==> src/rtl/freq_ctrl_pkg.sv <==
// rtl/freq_ctrl_pkg.sv - shared state type and decade divisors for the frequency gate controller
package freq_ctrl_pkg;

    typedef enum logic [2:0] {
        IDLE,
        CLEAR,
        GATE,
        LATCH,
        HOLD
    } fgc_state_t;

    localparam int DECADE_DIV [0:3] = '{1, 10, 100, 1000};

endpackage

==> src/rtl/gate_timer.sv <==
// rtl/gate_timer.sv - loadable down-counter that stops at zero; done flags the final counted cycle
module gate_timer #(
    parameter int W = 8
) (
    input  logic         clk,
    input  logic         rst,
    input  logic         load,
    input  logic [W-1:0] load_val,
    output logic         done
);

    logic [W-1:0] count_q;
    logic [W-1:0] count_d;

    always_comb begin
        count_d = count_q;
        if (load) begin
            count_d = load_val;
        end else if (count_q != '0) begin
            count_d = count_q - W'(1);
        end
    end

    always_ff @(posedge clk) begin
        if (rst) begin
            count_q <= '0;
        end else begin
            count_q <= count_d;
        end
    end

    assign done = (count_q == W'(1));

endmodule

==> src/rtl/freq_gate_controller.sv <==
// rtl/freq_gate_controller.sv - gate/clear/latch/hold sequencer for the frequency counter
// Optional decade auto-ranging is compiled in with AUTORANGE_EN.
module freq_gate_controller
    import freq_ctrl_pkg::*;
#(
    parameter int GATE_CYCLES = 100_000_000,
    parameter int HOLD_CYCLES = 50_000_000
) (
    input  logic       clk,
    input  logic       rst,
    input  logic       eden,
    input  logic       cnt_ovf,
    input  logic       cnt_under,
    output logic       cnt_clr,
    output logic       cnt_en,
    output logic       disp_load,
    output logic       busy,
    output logic       ovf_flag,
    output logic [1:0] range
);

    localparam int TMAX = (GATE_CYCLES > HOLD_CYCLES) ? GATE_CYCLES : HOLD_CYCLES;
    localparam int TW   = $clog2(TMAX + 1);

    fgc_state_t    state_q, state_d;
    logic          sticky_q, sticky_d;
    logic          ovf_flag_q, ovf_flag_d;
    logic [1:0]    range_q, range_d;
    logic          gate_load, hold_load;
    logic          gate_done, hold_done;
    logic [TW-1:0] gate_len;
    logic          remeasure;

    always_comb begin
        case (range_q)
            2'd0:    gate_len = TW'(GATE_CYCLES);
            2'd1:    gate_len = TW'(GATE_CYCLES / DECADE_DIV[1]);
            2'd2:    gate_len = TW'(GATE_CYCLES / DECADE_DIV[2]);
            default: gate_len = TW'(GATE_CYCLES / DECADE_DIV[3]);
        endcase
    end

`ifdef AUTORANGE_EN
    // An overflowed window below the top range is retried one decade shorter instead of shown.
    assign remeasure = sticky_q && (range_q != 2'd3);
`else
    logic unused_under;
    assign unused_under = cnt_under;
    assign remeasure    = 1'b0;
`endif

    always_comb begin
        state_d    = state_q;
        sticky_d   = sticky_q;
        ovf_flag_d = ovf_flag_q;
        range_d    = range_q;
        gate_load  = 1'b0;
        hold_load  = 1'b0;
        case (state_q)
            IDLE: begin
                if (eden) state_d = CLEAR;
            end
            CLEAR: begin
                gate_load = 1'b1;
                sticky_d  = 1'b0;
                state_d   = GATE;
            end
            GATE: begin
                if (cnt_ovf) sticky_d = 1'b1;
                if (!eden) begin
                    state_d = IDLE;
                end else if (gate_done) begin
                    state_d = LATCH;
                end
            end
            LATCH: begin
                sticky_d = 1'b0;
                if (remeasure) begin
                    range_d = range_q + 2'd1;
                    state_d = CLEAR;
                end else begin
                    ovf_flag_d = sticky_q;
                    hold_load  = 1'b1;
                    state_d    = HOLD;
`ifdef AUTORANGE_EN
                    if (!sticky_q && cnt_under && range_q != 2'd0) range_d = range_q - 2'd1;
`endif
                end
            end
            HOLD: begin
                if (hold_done) state_d = eden ? CLEAR : IDLE;
            end
            default: state_d = IDLE;
        endcase
    end

    always_ff @(posedge clk) begin
        if (rst) begin
            state_q    <= IDLE;
            sticky_q   <= 1'b0;
            ovf_flag_q <= 1'b0;
            range_q    <= 2'd0;
        end else begin
            state_q    <= state_d;
            sticky_q   <= sticky_d;
            ovf_flag_q <= ovf_flag_d;
            range_q    <= range_d;
        end
    end

    gate_timer #(.W(TW)) u_gate_timer (
        .clk      (clk),
        .rst      (rst),
        .load     (gate_load),
        .load_val (gate_len),
        .done     (gate_done)
    );

    gate_timer #(.W(TW)) u_hold_timer (
        .clk      (clk),
        .rst      (rst),
        .load     (hold_load),
        .load_val (TW'(HOLD_CYCLES)),
        .done     (hold_done)
    );

    assign cnt_clr   = (state_q == CLEAR);
    assign cnt_en    = (state_q == GATE);
    assign disp_load = (state_q == LATCH) && !remeasure;
    assign busy      = (state_q != IDLE);
    assign ovf_flag  = ovf_flag_q;
    assign range     = range_q;

endmodule

==> config.mk <==
export PLATFORM = asap7
export DESIGN_NAME = freq_gate_controller
export DESIGN_NICKNAME = d
export VERILOG_FILES = /design/src/rtl/freq_ctrl_pkg.sv /design/src/rtl/gate_timer.sv /design/src/rtl/freq_gate_controller.sv
export SDC_FILE = /design/constraint.sdc
export NUM_CORES = 1
export LEC_CHECK = 0
export ABC_CLOCK_PERIOD_IN_PS = 250
export BUFFER_PORTS_ARGS = -buffer_cell BUFx2_ASAP7_75t_R
export CORE_MARGIN = 2
export CORE_UTILIZATION = 60
export CORNER = BC
export DETAILED_ROUTE_END_ITERATION = 16
export PLACE_DENSITY_LB_ADDON = 0.2
export SLEW_MARGIN = 5
export SYNTH_ARGS = -nofsm -noshare
export SYNTH_HDL_FRONTEND = slang
export SYNTH_HIERARCHICAL = 1
export SYNTH_MINIMUM_KEEP_SIZE = 0
export SYNTH_SLANG_ARGS = --single-unit
==> constraint.sdc <==
# times in ps, capacitances in fF
create_clock -name clk -period 250 [get_ports clk]
set_input_delay 25 -clock clk [delete_from_list [all_inputs] [get_ports clk]]
set_output_delay 25 -clock clk [all_outputs]
set_load 1 [all_outputs]
==> metrics.txt, run 1 <==
initial core utilization 62.43%; worst slew pin tran 77.90 ps; Hold WC Path Type input pin to flop; post-synthesis sequential area ratio 30.00%; critical path required time 295 ps; post-synth top area cell DFFHQNx1; Post CTS Setup Buffer Count 0; PwrDens 38620 mW/mm^2; core area 91.85 sq um; Startpoint Class flop; Total GRT Usage 6.502%; Tcrit/Tclk final 93.69%; Clock Latency Late Sink 46 ps; Final setup viols 0; synth cell count leaders DFFHQNx1 (59), AND3x1 (54), AND2x2 (48); share of cells above drive strength 1 35.07%; die area 189.8 sq um; Congestion Overflow GR 0; Cells after Synth 461; top cells by area, synth DFFHQNx1 (30%), OA21x2 (8.4%), AND3x1 (8.2%), AND2x2 (7.3%), AND5x1 (6.9%); RSZ-0062 raised after global routing no; Crit Path Class flop to flop; clock skew 4.594 ps; Root Driver BUFx2; #FFs+latches synth 59; chip width 13.78 um; FMAX 4.270 GHz; CP endpoint kind flop; Mapped Area 57.34 sq um; DR vias 4333; Synth top area share 30.00%; number of max-cap violations 0; row cnt 35; final core area utilization 68.92%; H-tree depth 3; DRC 0; critical path arrival 279 ps; clock slew at reported path FFs 26 ps; post-synthesis compound-gate area fraction 19.65%; fin cells 606; overall power 0.002445 W; count leader, synth DFFHQNx1; total wire length 1010 um; Final WS setup 15.78 ps; vias in the first global route 3901; area grow syn2layout 10.40%; Sum Neg Setup Slack 0 ps; Synth Flop Type DFFHQNx1; XOR/XNOR share of the synthesized area 2.237%; CTS buffer count 9; main combinational cell family by area after synthesis simple AND/OR/NAND/NOR gates; Pins Over Slew Limit 0; adder-cell share of the synthesized area 0.2288%; Clock Path Buffers 2; DR vias/cell 7.150; die height 13.78 um; Post-DP HPWL 721.2 um; count of buffers from port buffering 8; Leakage 43.02 nW; Synth Warn # 34; antenna cells 0; IO Pins 12; wire length of the first global-routing pass 1709 um; first-pass iteration count of the detailed router 2; CTS sink cnt 59; status complete, no violations; CTS tree built; Netlist cell types 33; Post-DRT Antenna Nets 0; Max rail drop VDD 12.12 mV; Cell Count Post-Placement 589; Rel. slew slack 75.66%; pre-CTS WS 16.29 ps; FFs w/ async S/R, synth 0%; Tmin final 234.2 ps; RD Place Congestion 0.5501; Post-CTS Resized 0; Mean Syn Cell Area 0.1244 sq um; Hold Violations, Final 0; net count reported at finish 536; Avg WL per Cell 1.667 um; largest net degree at the start of global routing 29; crit path max fanout 11; Initial DRC Count 97; simple-gate area share of the yosys netlist 39.28%
==> routing by layer <==
layer	wire (um)	global-route usage (%)	vias up
M1	-	-	1779
M3	480	12.42	181
M5	12	1.510	0
M7	0	0	-
M4	85	2.173	12
M6	0	0	0
M2	432	15.46	2361
==> cells in the final DEF, fill, tap and decap left out, types with 16 or more instances in the layout <==
| cell | Yosys | layout |
|---|---|---|
| DFFHQNx1 | 59 | 59 |
| INVx1 | 22 | 22 |
| OR3x1 | 29 | 29 |
| AOI21x1 | 26 | 26 |
| AND4x1 | 19 | 19 |
| AND2x2 | 48 | 48 |
| TIEHIx1 | 1 | 24 |
| TIELOx1 | 1 | 32 |
| AND5x1 | 34 | 34 |
| BUFx3 | 6 | 29 |
| BUFx2 | 16 | 19 |
| OA21x2 | 47 | 47 |
| AND3x1 | 54 | 54 |
| NOR2x1 | 16 | 16 |
==> repair_timing <==
item | CTS | global route
hold buffers | 1 | 0
endpoints found under the hold margin | 1 | 0
setup endpoints to repair | 0 | 0
==> critical path, cell delays in order, from the launching register on <==
cell and delay (ps):
DFFHQNx1 65, INVx5 10, AND3x1 28, INVx1 33, BUFx3 27, AND5x1 32, AOI21x1 7, OA211x2 27
==> path summary, 6_finish.rpt <==
check | start | end | slack [ps] | cells past startpoint
min reg2reg | u_hold_timer/count_q[26] | u_hold_timer/count_q[26] | 46 | 2
max reg2reg | state_q[1] | u_hold_timer/count_q[25] | 16 | 7
max | state_q[1] | u_hold_timer/count_q[25] | 16 | 7
min | rst | u_gate_timer/count_q[26] | 9 | 3
==> registers in the layout (all words and copies together) (netlist names) <==
name,flops
u_hold_timer/count_q,27
sticky_q,1
state_q,3
ovf_flag,1
u_gate_timer/count_q,27
==> through the flow <==
step                cell area (sq um)  hold slack, ps
global route                    63.31           5.725
global placement                61.45           43.47
floorplan                       59.71           30.97
finish                          63.31           8.972
detailed placement              61.45           44.98
CTS                             63.31           6.586
==> cells by family after synthesis <==
| family | count (synthesis) |
|---|---|
| flip-flops | 59 |
| XOR/XNOR | 8 |
| other | 2 |
| adder cells (fa/ha/maj) | 1 |
| AO/OA/AOI/OAI | 104 |
| buffers and inverters | 59 |
| AND/OR/NAND/NOR | 228 |
==> final cells by class <==
cell class	count	area [sq um]
repair buffers	40	3.485
clock buffers	14	1.633
multi-input cells	341	35.21
fillers	505	28.55
clock inverters	2	0.1458
flip-flops and latches	59	17.20
tie cells	56	2.449
well taps	70	2.041
inverters	24	1.137
==> report_power, final <==
part	internal [W]	leakage, nW	switching, W
logic	0.000769	32.0	0.000683
clock network	0.000156	1.39	0.000139
registers	0.000568	9.60	0.000129
total	0.00149	43.0	0.000952
Power figures use the tool's default switching activity.
==> inputs of run 2 (changes only) <==
- BUFFER_PORTS_ARGS: -buffer_cell BUFx2_ASAP7_75t_R -> default
- DONT_BUFFER_PORTS: default -> 1
- PLACE_DENSITY_LB_ADDON: 0.2 -> 0.05
==> metrics.txt, run 2 (synthesis results as in run 1) <==
first-pass iteration count of the detailed router 4 (+2); DRC 0 (unchanged); Leakage 42.26 nW (-1.8%); DR vias 4315 (-0.42%); crit path max fanout 13 (+2); total wire length 1063 um (+5.2%); status complete, no violations; Pins Over Slew Limit 0 (unchanged); area grow syn2layout 9.459%; Avg WL per Cell 1.769 um (+6.1%); Hold Violations, Final 0 (unchanged); row cnt 35 (unchanged); critical path required time 288 ps (-7 ps); Startpoint Class flop; worst slew pin tran 76.97 ps (-0.9235 ps); Final setup viols 0 (unchanged); die height 13.78 um (unchanged); footprint of the multi-input gates 35.21 sq um (unchanged); Max rail drop VDD 14.46 mV (+19%); CP endpoint kind flop; FMAX 4.146 GHz (-2.9%); max incr delay on CP 64 ps (about the same); chip width 13.78 um (unchanged); Largest regs u_gate_timer/count_q x27, u_hold_timer/count_q x27, state_q x3; slowest CP cell DFFHQNx1; count of buffers from port buffering 0 (-8); CTS sink cnt 59 (unchanged); overall power 0.002442 W (-0.12%); initial core utilization 62.43% (unchanged); share of cells above drive strength 1 34.46% (-0.61 points); Final Cell Area 62.77 sq um (-0.85%); Sum Neg Setup Slack 0 ps (unchanged); net count reported at finish 531 (-0.93%); Register Area 17.20 sq um (unchanged); most used cell, CP OA211x2; clock skew 4.258 ps (-0.3363 ps); RSZ-0062 raised after global routing no; Post-DRT Antenna Nets 0 (unchanged); Fill cells 521 (+3.2%); largest net degree at the start of global routing 24 (-17%); Rel. slew slack 75.95% (+0.29 points); antenna cells 0 (unchanged); CTS buffer count 9 (unchanged); Clock Latency Late Sink 47 ps (about the same); Tmin final 241.2 ps (+6.992 ps); Post CTS Setup Buffer Count 0 (unchanged); Post-CTS Resized 0 (unchanged); CP cell instances INVx5, AND3x1, INVx1, NAND2x1, AO21x1, OA211x2, OA211x2; Post-DP HPWL 740.2 um (+2.6%); Tcrit/Tclk final 96.48% (+2.8 points); Clock Path Buffers 2 (unchanged); Crit Path Class flop to flop; CTS tree built; Initial DRC Count 81 (-16%); Total GRT Usage 6.637% (+0.14 points); vias in the first global route 3864 (-0.95%); DR vias/cell 7.180 (+0.41%); PwrDens 38900 mW/mm^2 (+0.74%); clock slew at reported path FFs 27 ps (about the same); Root Driver BUFx2; Buf/Inv on CP 2 (-1); number of max-cap violations 0 (unchanged); RD Place Congestion 0.5660 (+2.9%); critical path arrival 279 ps (about the same); wire length of the first global-routing pass 1723 um (+0.82%); H-tree depth 3 (unchanged); IO Pins 12 (unchanged); Post-DP Area 60.29 sq um (-1.9%); commonest non-fill, non-tap cells in the layout DFFHQNx1 (59), AND3x1 (54), AND2x2 (48), OA21x2 (47), AND5x1 (34); core area 91.85 sq um (unchanged); critical path's top delay family flip-flops; Congestion Overflow GR 0 (unchanged); Hold WC Path Type input pin to flop; die area 189.8 sq um (unchanged); commonest non-fill, non-tap cell in the layout DFFHQNx1
## run 2: changes by cell type in the layout (fill, tap and decap cells not counted)
cell / previous run / this run
BUFx6f: 2 / 1
INVx5: 1 / 3
BUFx4f: 2 / 0
BUFx2: 19 / 20
BUFx3: 29 / 24
## run 2: worst reg2reg max path, stage delays in order, from the launching register on
cell and delay [ps]:
DFFHQNx1 64, INVx5 13, AND3x1 37, INVx1 42, NAND2x1 24, AO21x1 14, OA211x2 19, OA211x2 19
## run 2: cell type report
| class | instances | share of cell area, % |
|---|---|---|
| clock buffer | 12 | 2.230 |
| clock inverter | 4 | 0.5575 |
| inverter | 24 | 1.812 |
| timing repair buffer | 35 | 4.739 |
| tap | 70 | 3.252 |
| sequential | 59 | 27.41 |
| tie | 56 | 3.902 |
| multi-input combinational | 341 | 56.10 |
## run 2: path summary, 6_finish.rpt
check,from,end,slack [ps],cells after the start
setup / recovery,state_q[1],u_hold_timer/count_q[12],9,7
hold / removal,eden,state_q[0],6,3
setup reg to reg,state_q[1],u_hold_timer/count_q[12],9,7
hold reg to reg,u_hold_timer/count_q[26],u_hold_timer/count_q[26],46,2
## run 2: metal layers
layer / wire, um / track usage (%)
M7: 0 / 0
M2: 386 / 13.69
M4: 67 / 1.968
M3: 590 / 14.95
M5: 19 / 1.154
M6: 0 / 0
## run 2: timing repair
action | CTS | global route
hold endpoints to repair | 9 | 1
setup endpoints to repair | 0 | 0
hold buffers | 6 | 4
## run 2: through the flow
stage	util (%)	std cells	hold WS (ps)	setup slack (ps)
3_5_place_dp	65.63	575	23.07	11.22
5_1_grt	68.33	601	1.758	1.002
4_1_cts	68.02	597	0.04381	11.48
2_1_floorplan	-	515	30.97	26.89
6_report	68.33	601	5.694	8.792
3_3_place_gp	65.63	575	22.47	14.00
## run 2: where the power goes
group / internal [W] / total, W / switching, W / leakage, nW
Sequential: 0.000568 / 0.000714 / 0.000146 / 9.60
Combinational: 0.000767 / 0.00144 / 0.000668 / 31.3
Clock: 0.000144 / 0.000293 / 0.000149 / 1.38
Total: 0.00148 / 0.00244 / 0.000963 / 42.3
==> inputs of run 3 (changes only) <==
- CELL_PAD_IN_SITES_DETAIL_PLACEMENT: default -> 2
- CELL_PAD_IN_SITES_GLOBAL_PLACEMENT: default -> 2
- CORE_UTILIZATION: 60 -> 42
- SLEW_MARGIN: 5 -> 25
- TNS_END_PERCENT: default -> 30
==> metrics.txt, run 3 (synthesis results as in run 1) <==
H-tree depth 3 (unchanged); first-pass iteration count of the detailed router 3 (-1); P_sw 0.0009687 W (+0.58%); Leakage 42.92 nW (+1.6%); worst slew pin tran 68.02 ps (-8.953 ps); Switching Fraction 37.83% (-1.6 points); Root Driver BUFx4; die area 246.0 sq um (+30%); Rel. slew slack 78.74% (+2.8 points); Clock Path Buffers 2 (unchanged); Hold Violations, Final 0 (unchanged); CP cell instances INVx5, AND3x1, INVx1, BUFx6f, AND5x1, AOI21x1, OA211x2; core area 131.7 sq um (+43%); PwrDens 40300 mW/mm^2 (+3.6%); Total GRT Usage 6.416% (-0.22 points); FMAX 4.498 GHz (+8.5%); commonest non-fill, non-tap cell in the layout DFFHQNx1; chip width 15.68 um (+14%); vias in the first global route 4363 (+13%); Clock Latency Late Sink 47 ps (about the same); R2R setup slack 28 ps (+19 ps); Comb power frac 56.0% (-2.8 points); M4 WL 28 um (-58%); Fill cells 906 (+74%); Hold Slack 3.343 ps (-2.351 ps); net count reported at finish 525 (-1.1%); CP endpoint kind flop; Crit Path Class flop to flop; reg-to-reg critical path startpoint state_q[1]; M2 WL 501 um (+30%); Hold WC Path Type input pin to flop; hold path start rst; CTS tree built; DRC 0 (unchanged); crit path max fanout 22 (+9); Post-DP HPWL 867.6 um (+17%); Final setup viols 0 (unchanged); CTS sink cnt 59 (unchanged); Post CTS Setup Buffer Count 0 (unchanged); largest net degree at the start of global routing 29 (+21%); Min-Delay Path Depth 3 (unchanged); Pins Over Slew Limit 0 (unchanged); Final WS setup 27.67 ps (+18.88 ps); IO Pins 12 (unchanged); R2R depth 7 (unchanged); count of buffers from port buffering 0 (unchanged); clock slew at reported path FFs 16 ps (-11 ps); DR WL M3 695 um (+18%); Initial DRC Count 130 (+60%); share of cells above drive strength 1 33.71% (-0.75 points); wire length of the first global-routing pass 2073 um (+20%); Tcrit/Tclk final 88.93% (-7.6 points); Largest regs u_gate_timer/count_q x27, u_hold_timer/count_q x27, state_q x3; die height 15.68 um (+14%); sequential power share 28.0% (-1.2 points); Post-DRT Antenna Nets 0 (unchanged); Tmin final 222.3 ps (-18.88 ps); Avg WL per Cell 2.067 um (+17%); Sum Neg Setup Slack 0 ps (unchanged); critical path required time 295 ps (+7 ps); clock skew 2.705 ps (-1.553 ps); status complete, no violations; capturing point of the worst reg2reg path u_hold_timer/count_q[25]; pre-CTS WS 26.30 ps (+15.09 ps); Startpoint Class flop; DR vias 4317 (+0.046%); slowest CP cell DFFHQNx1; initial core utilization 43.55% (-19 points); DR vias/cell 7.089 (-1.3%); antenna cells 0 (unchanged); row cnt 42 (+20%); max incr delay on CP 64 ps (about the same); number of max-cap violations 0 (unchanged); critical path arrival 267 ps (-12 ps); RD Place Congestion 0.5054 (-11%); cell internal pwr 0.001592 W (+7.7%); Congestion Overflow GR 0 (unchanged); area grow syn2layout 10.81%; Max rail drop VDD 7.345 mV (-49%); RSZ-0062 raised after global routing no; Post-CTS Resized 0 (unchanged); WHS Endpoint u_hold_timer/count_q[4]; commonest non-fill, non-tap cells in the layout DFFHQNx1 (59), AND3x1 (54), AND2x2 (48), OA21x2 (47), AND5x1 (34); total wire length 1259 um (+18%); CTS buffer count 9 (unchanged); power share of the clock group 16.0% (+4.0 points)
-- run 3: cell type report --
class	instances	area [sq um]	share of cell area, %
Clock buffer	16	2.522	3.970
Inverter	24	1.137	1.790
Multi-Input combinational cell	341	35.21	55.42
Sequential cell	59	17.20	27.08
Tap cell	84	2.449	3.855
Tie cell	56	2.449	3.855
Timing Repair Buffer	29	2.566	4.039
-- run 3: worst max-delay path: cells and delay by family (launching register included) --
family                 cells  cell delay (ps)
AND/OR/NAND/NOR            2               52
flip-flops                 1               64
AO/OA/AOI/OAI              2               35
buffers and inverters      3               65
-- run 3: layer usage --
metal | global-route usage (%) | part of all wire [%] | vias up
M7 | 0 | 0 | -
M6 | 0 | 0 | 0
M5 | 2.130 | 2.6 | 0
M4 | 1.119 | 2.2 | 30
M3 | 14.51 | 55 | 85
M2 | 12.97 | 40 | 2445
M1 | - | - | 1757
-- run 3: what timing repair did --
item | CTS | global route
endpoints found under the hold margin | 8 | 0
hold buffers | 6 | 0
endpoints found under the setup margin | 0 | 0
-- run 3: how the worst max path moves through the flow --
stage | start | endpoint
2_1_floorplan | state_q[0] | u_hold_timer/count_q[22]
3_3_place_gp | state_q[1] | u_hold_timer/count_q[25]
3_5_place_dp | state_q[1] | u_hold_timer/count_q[25]
4_1_cts | state_q[1] | u_hold_timer/count_q[25]
5_1_grt | state_q[1] | u_hold_timer/count_q[25]
6_report | state_q[1] | u_hold_timer/count_q[25]
-- run 3: metrics by stage --
step / utilization (%) / cells / total power, W / instance area [sq um]
after global placement: 46.01 / 587 / 0.002138 / 60.58
after global routing: 48.26 / 609 / 0.002654 / 63.54
after floorplan: - / 515 / 0.002050 / 59.71
after detailed placement: 46.01 / 587 / 0.002161 / 60.58
final: 48.26 / 609 / 0.002561 / 63.54
after CTS: 48.26 / 609 / 0.002571 / 63.54
-- run 3: power groups by stage --
stage                     Combinational [W]  Clock, W  Sequential (W)
after detailed placement            0.00143         0        0.000731
after floorplan                     0.00134         0        0.000713
after global placement              0.00141         0        0.000729
final                               0.00143  0.000410        0.000718
after global routing                0.00150  0.000425        0.000730
after CTS                           0.00144  0.000413        0.000718
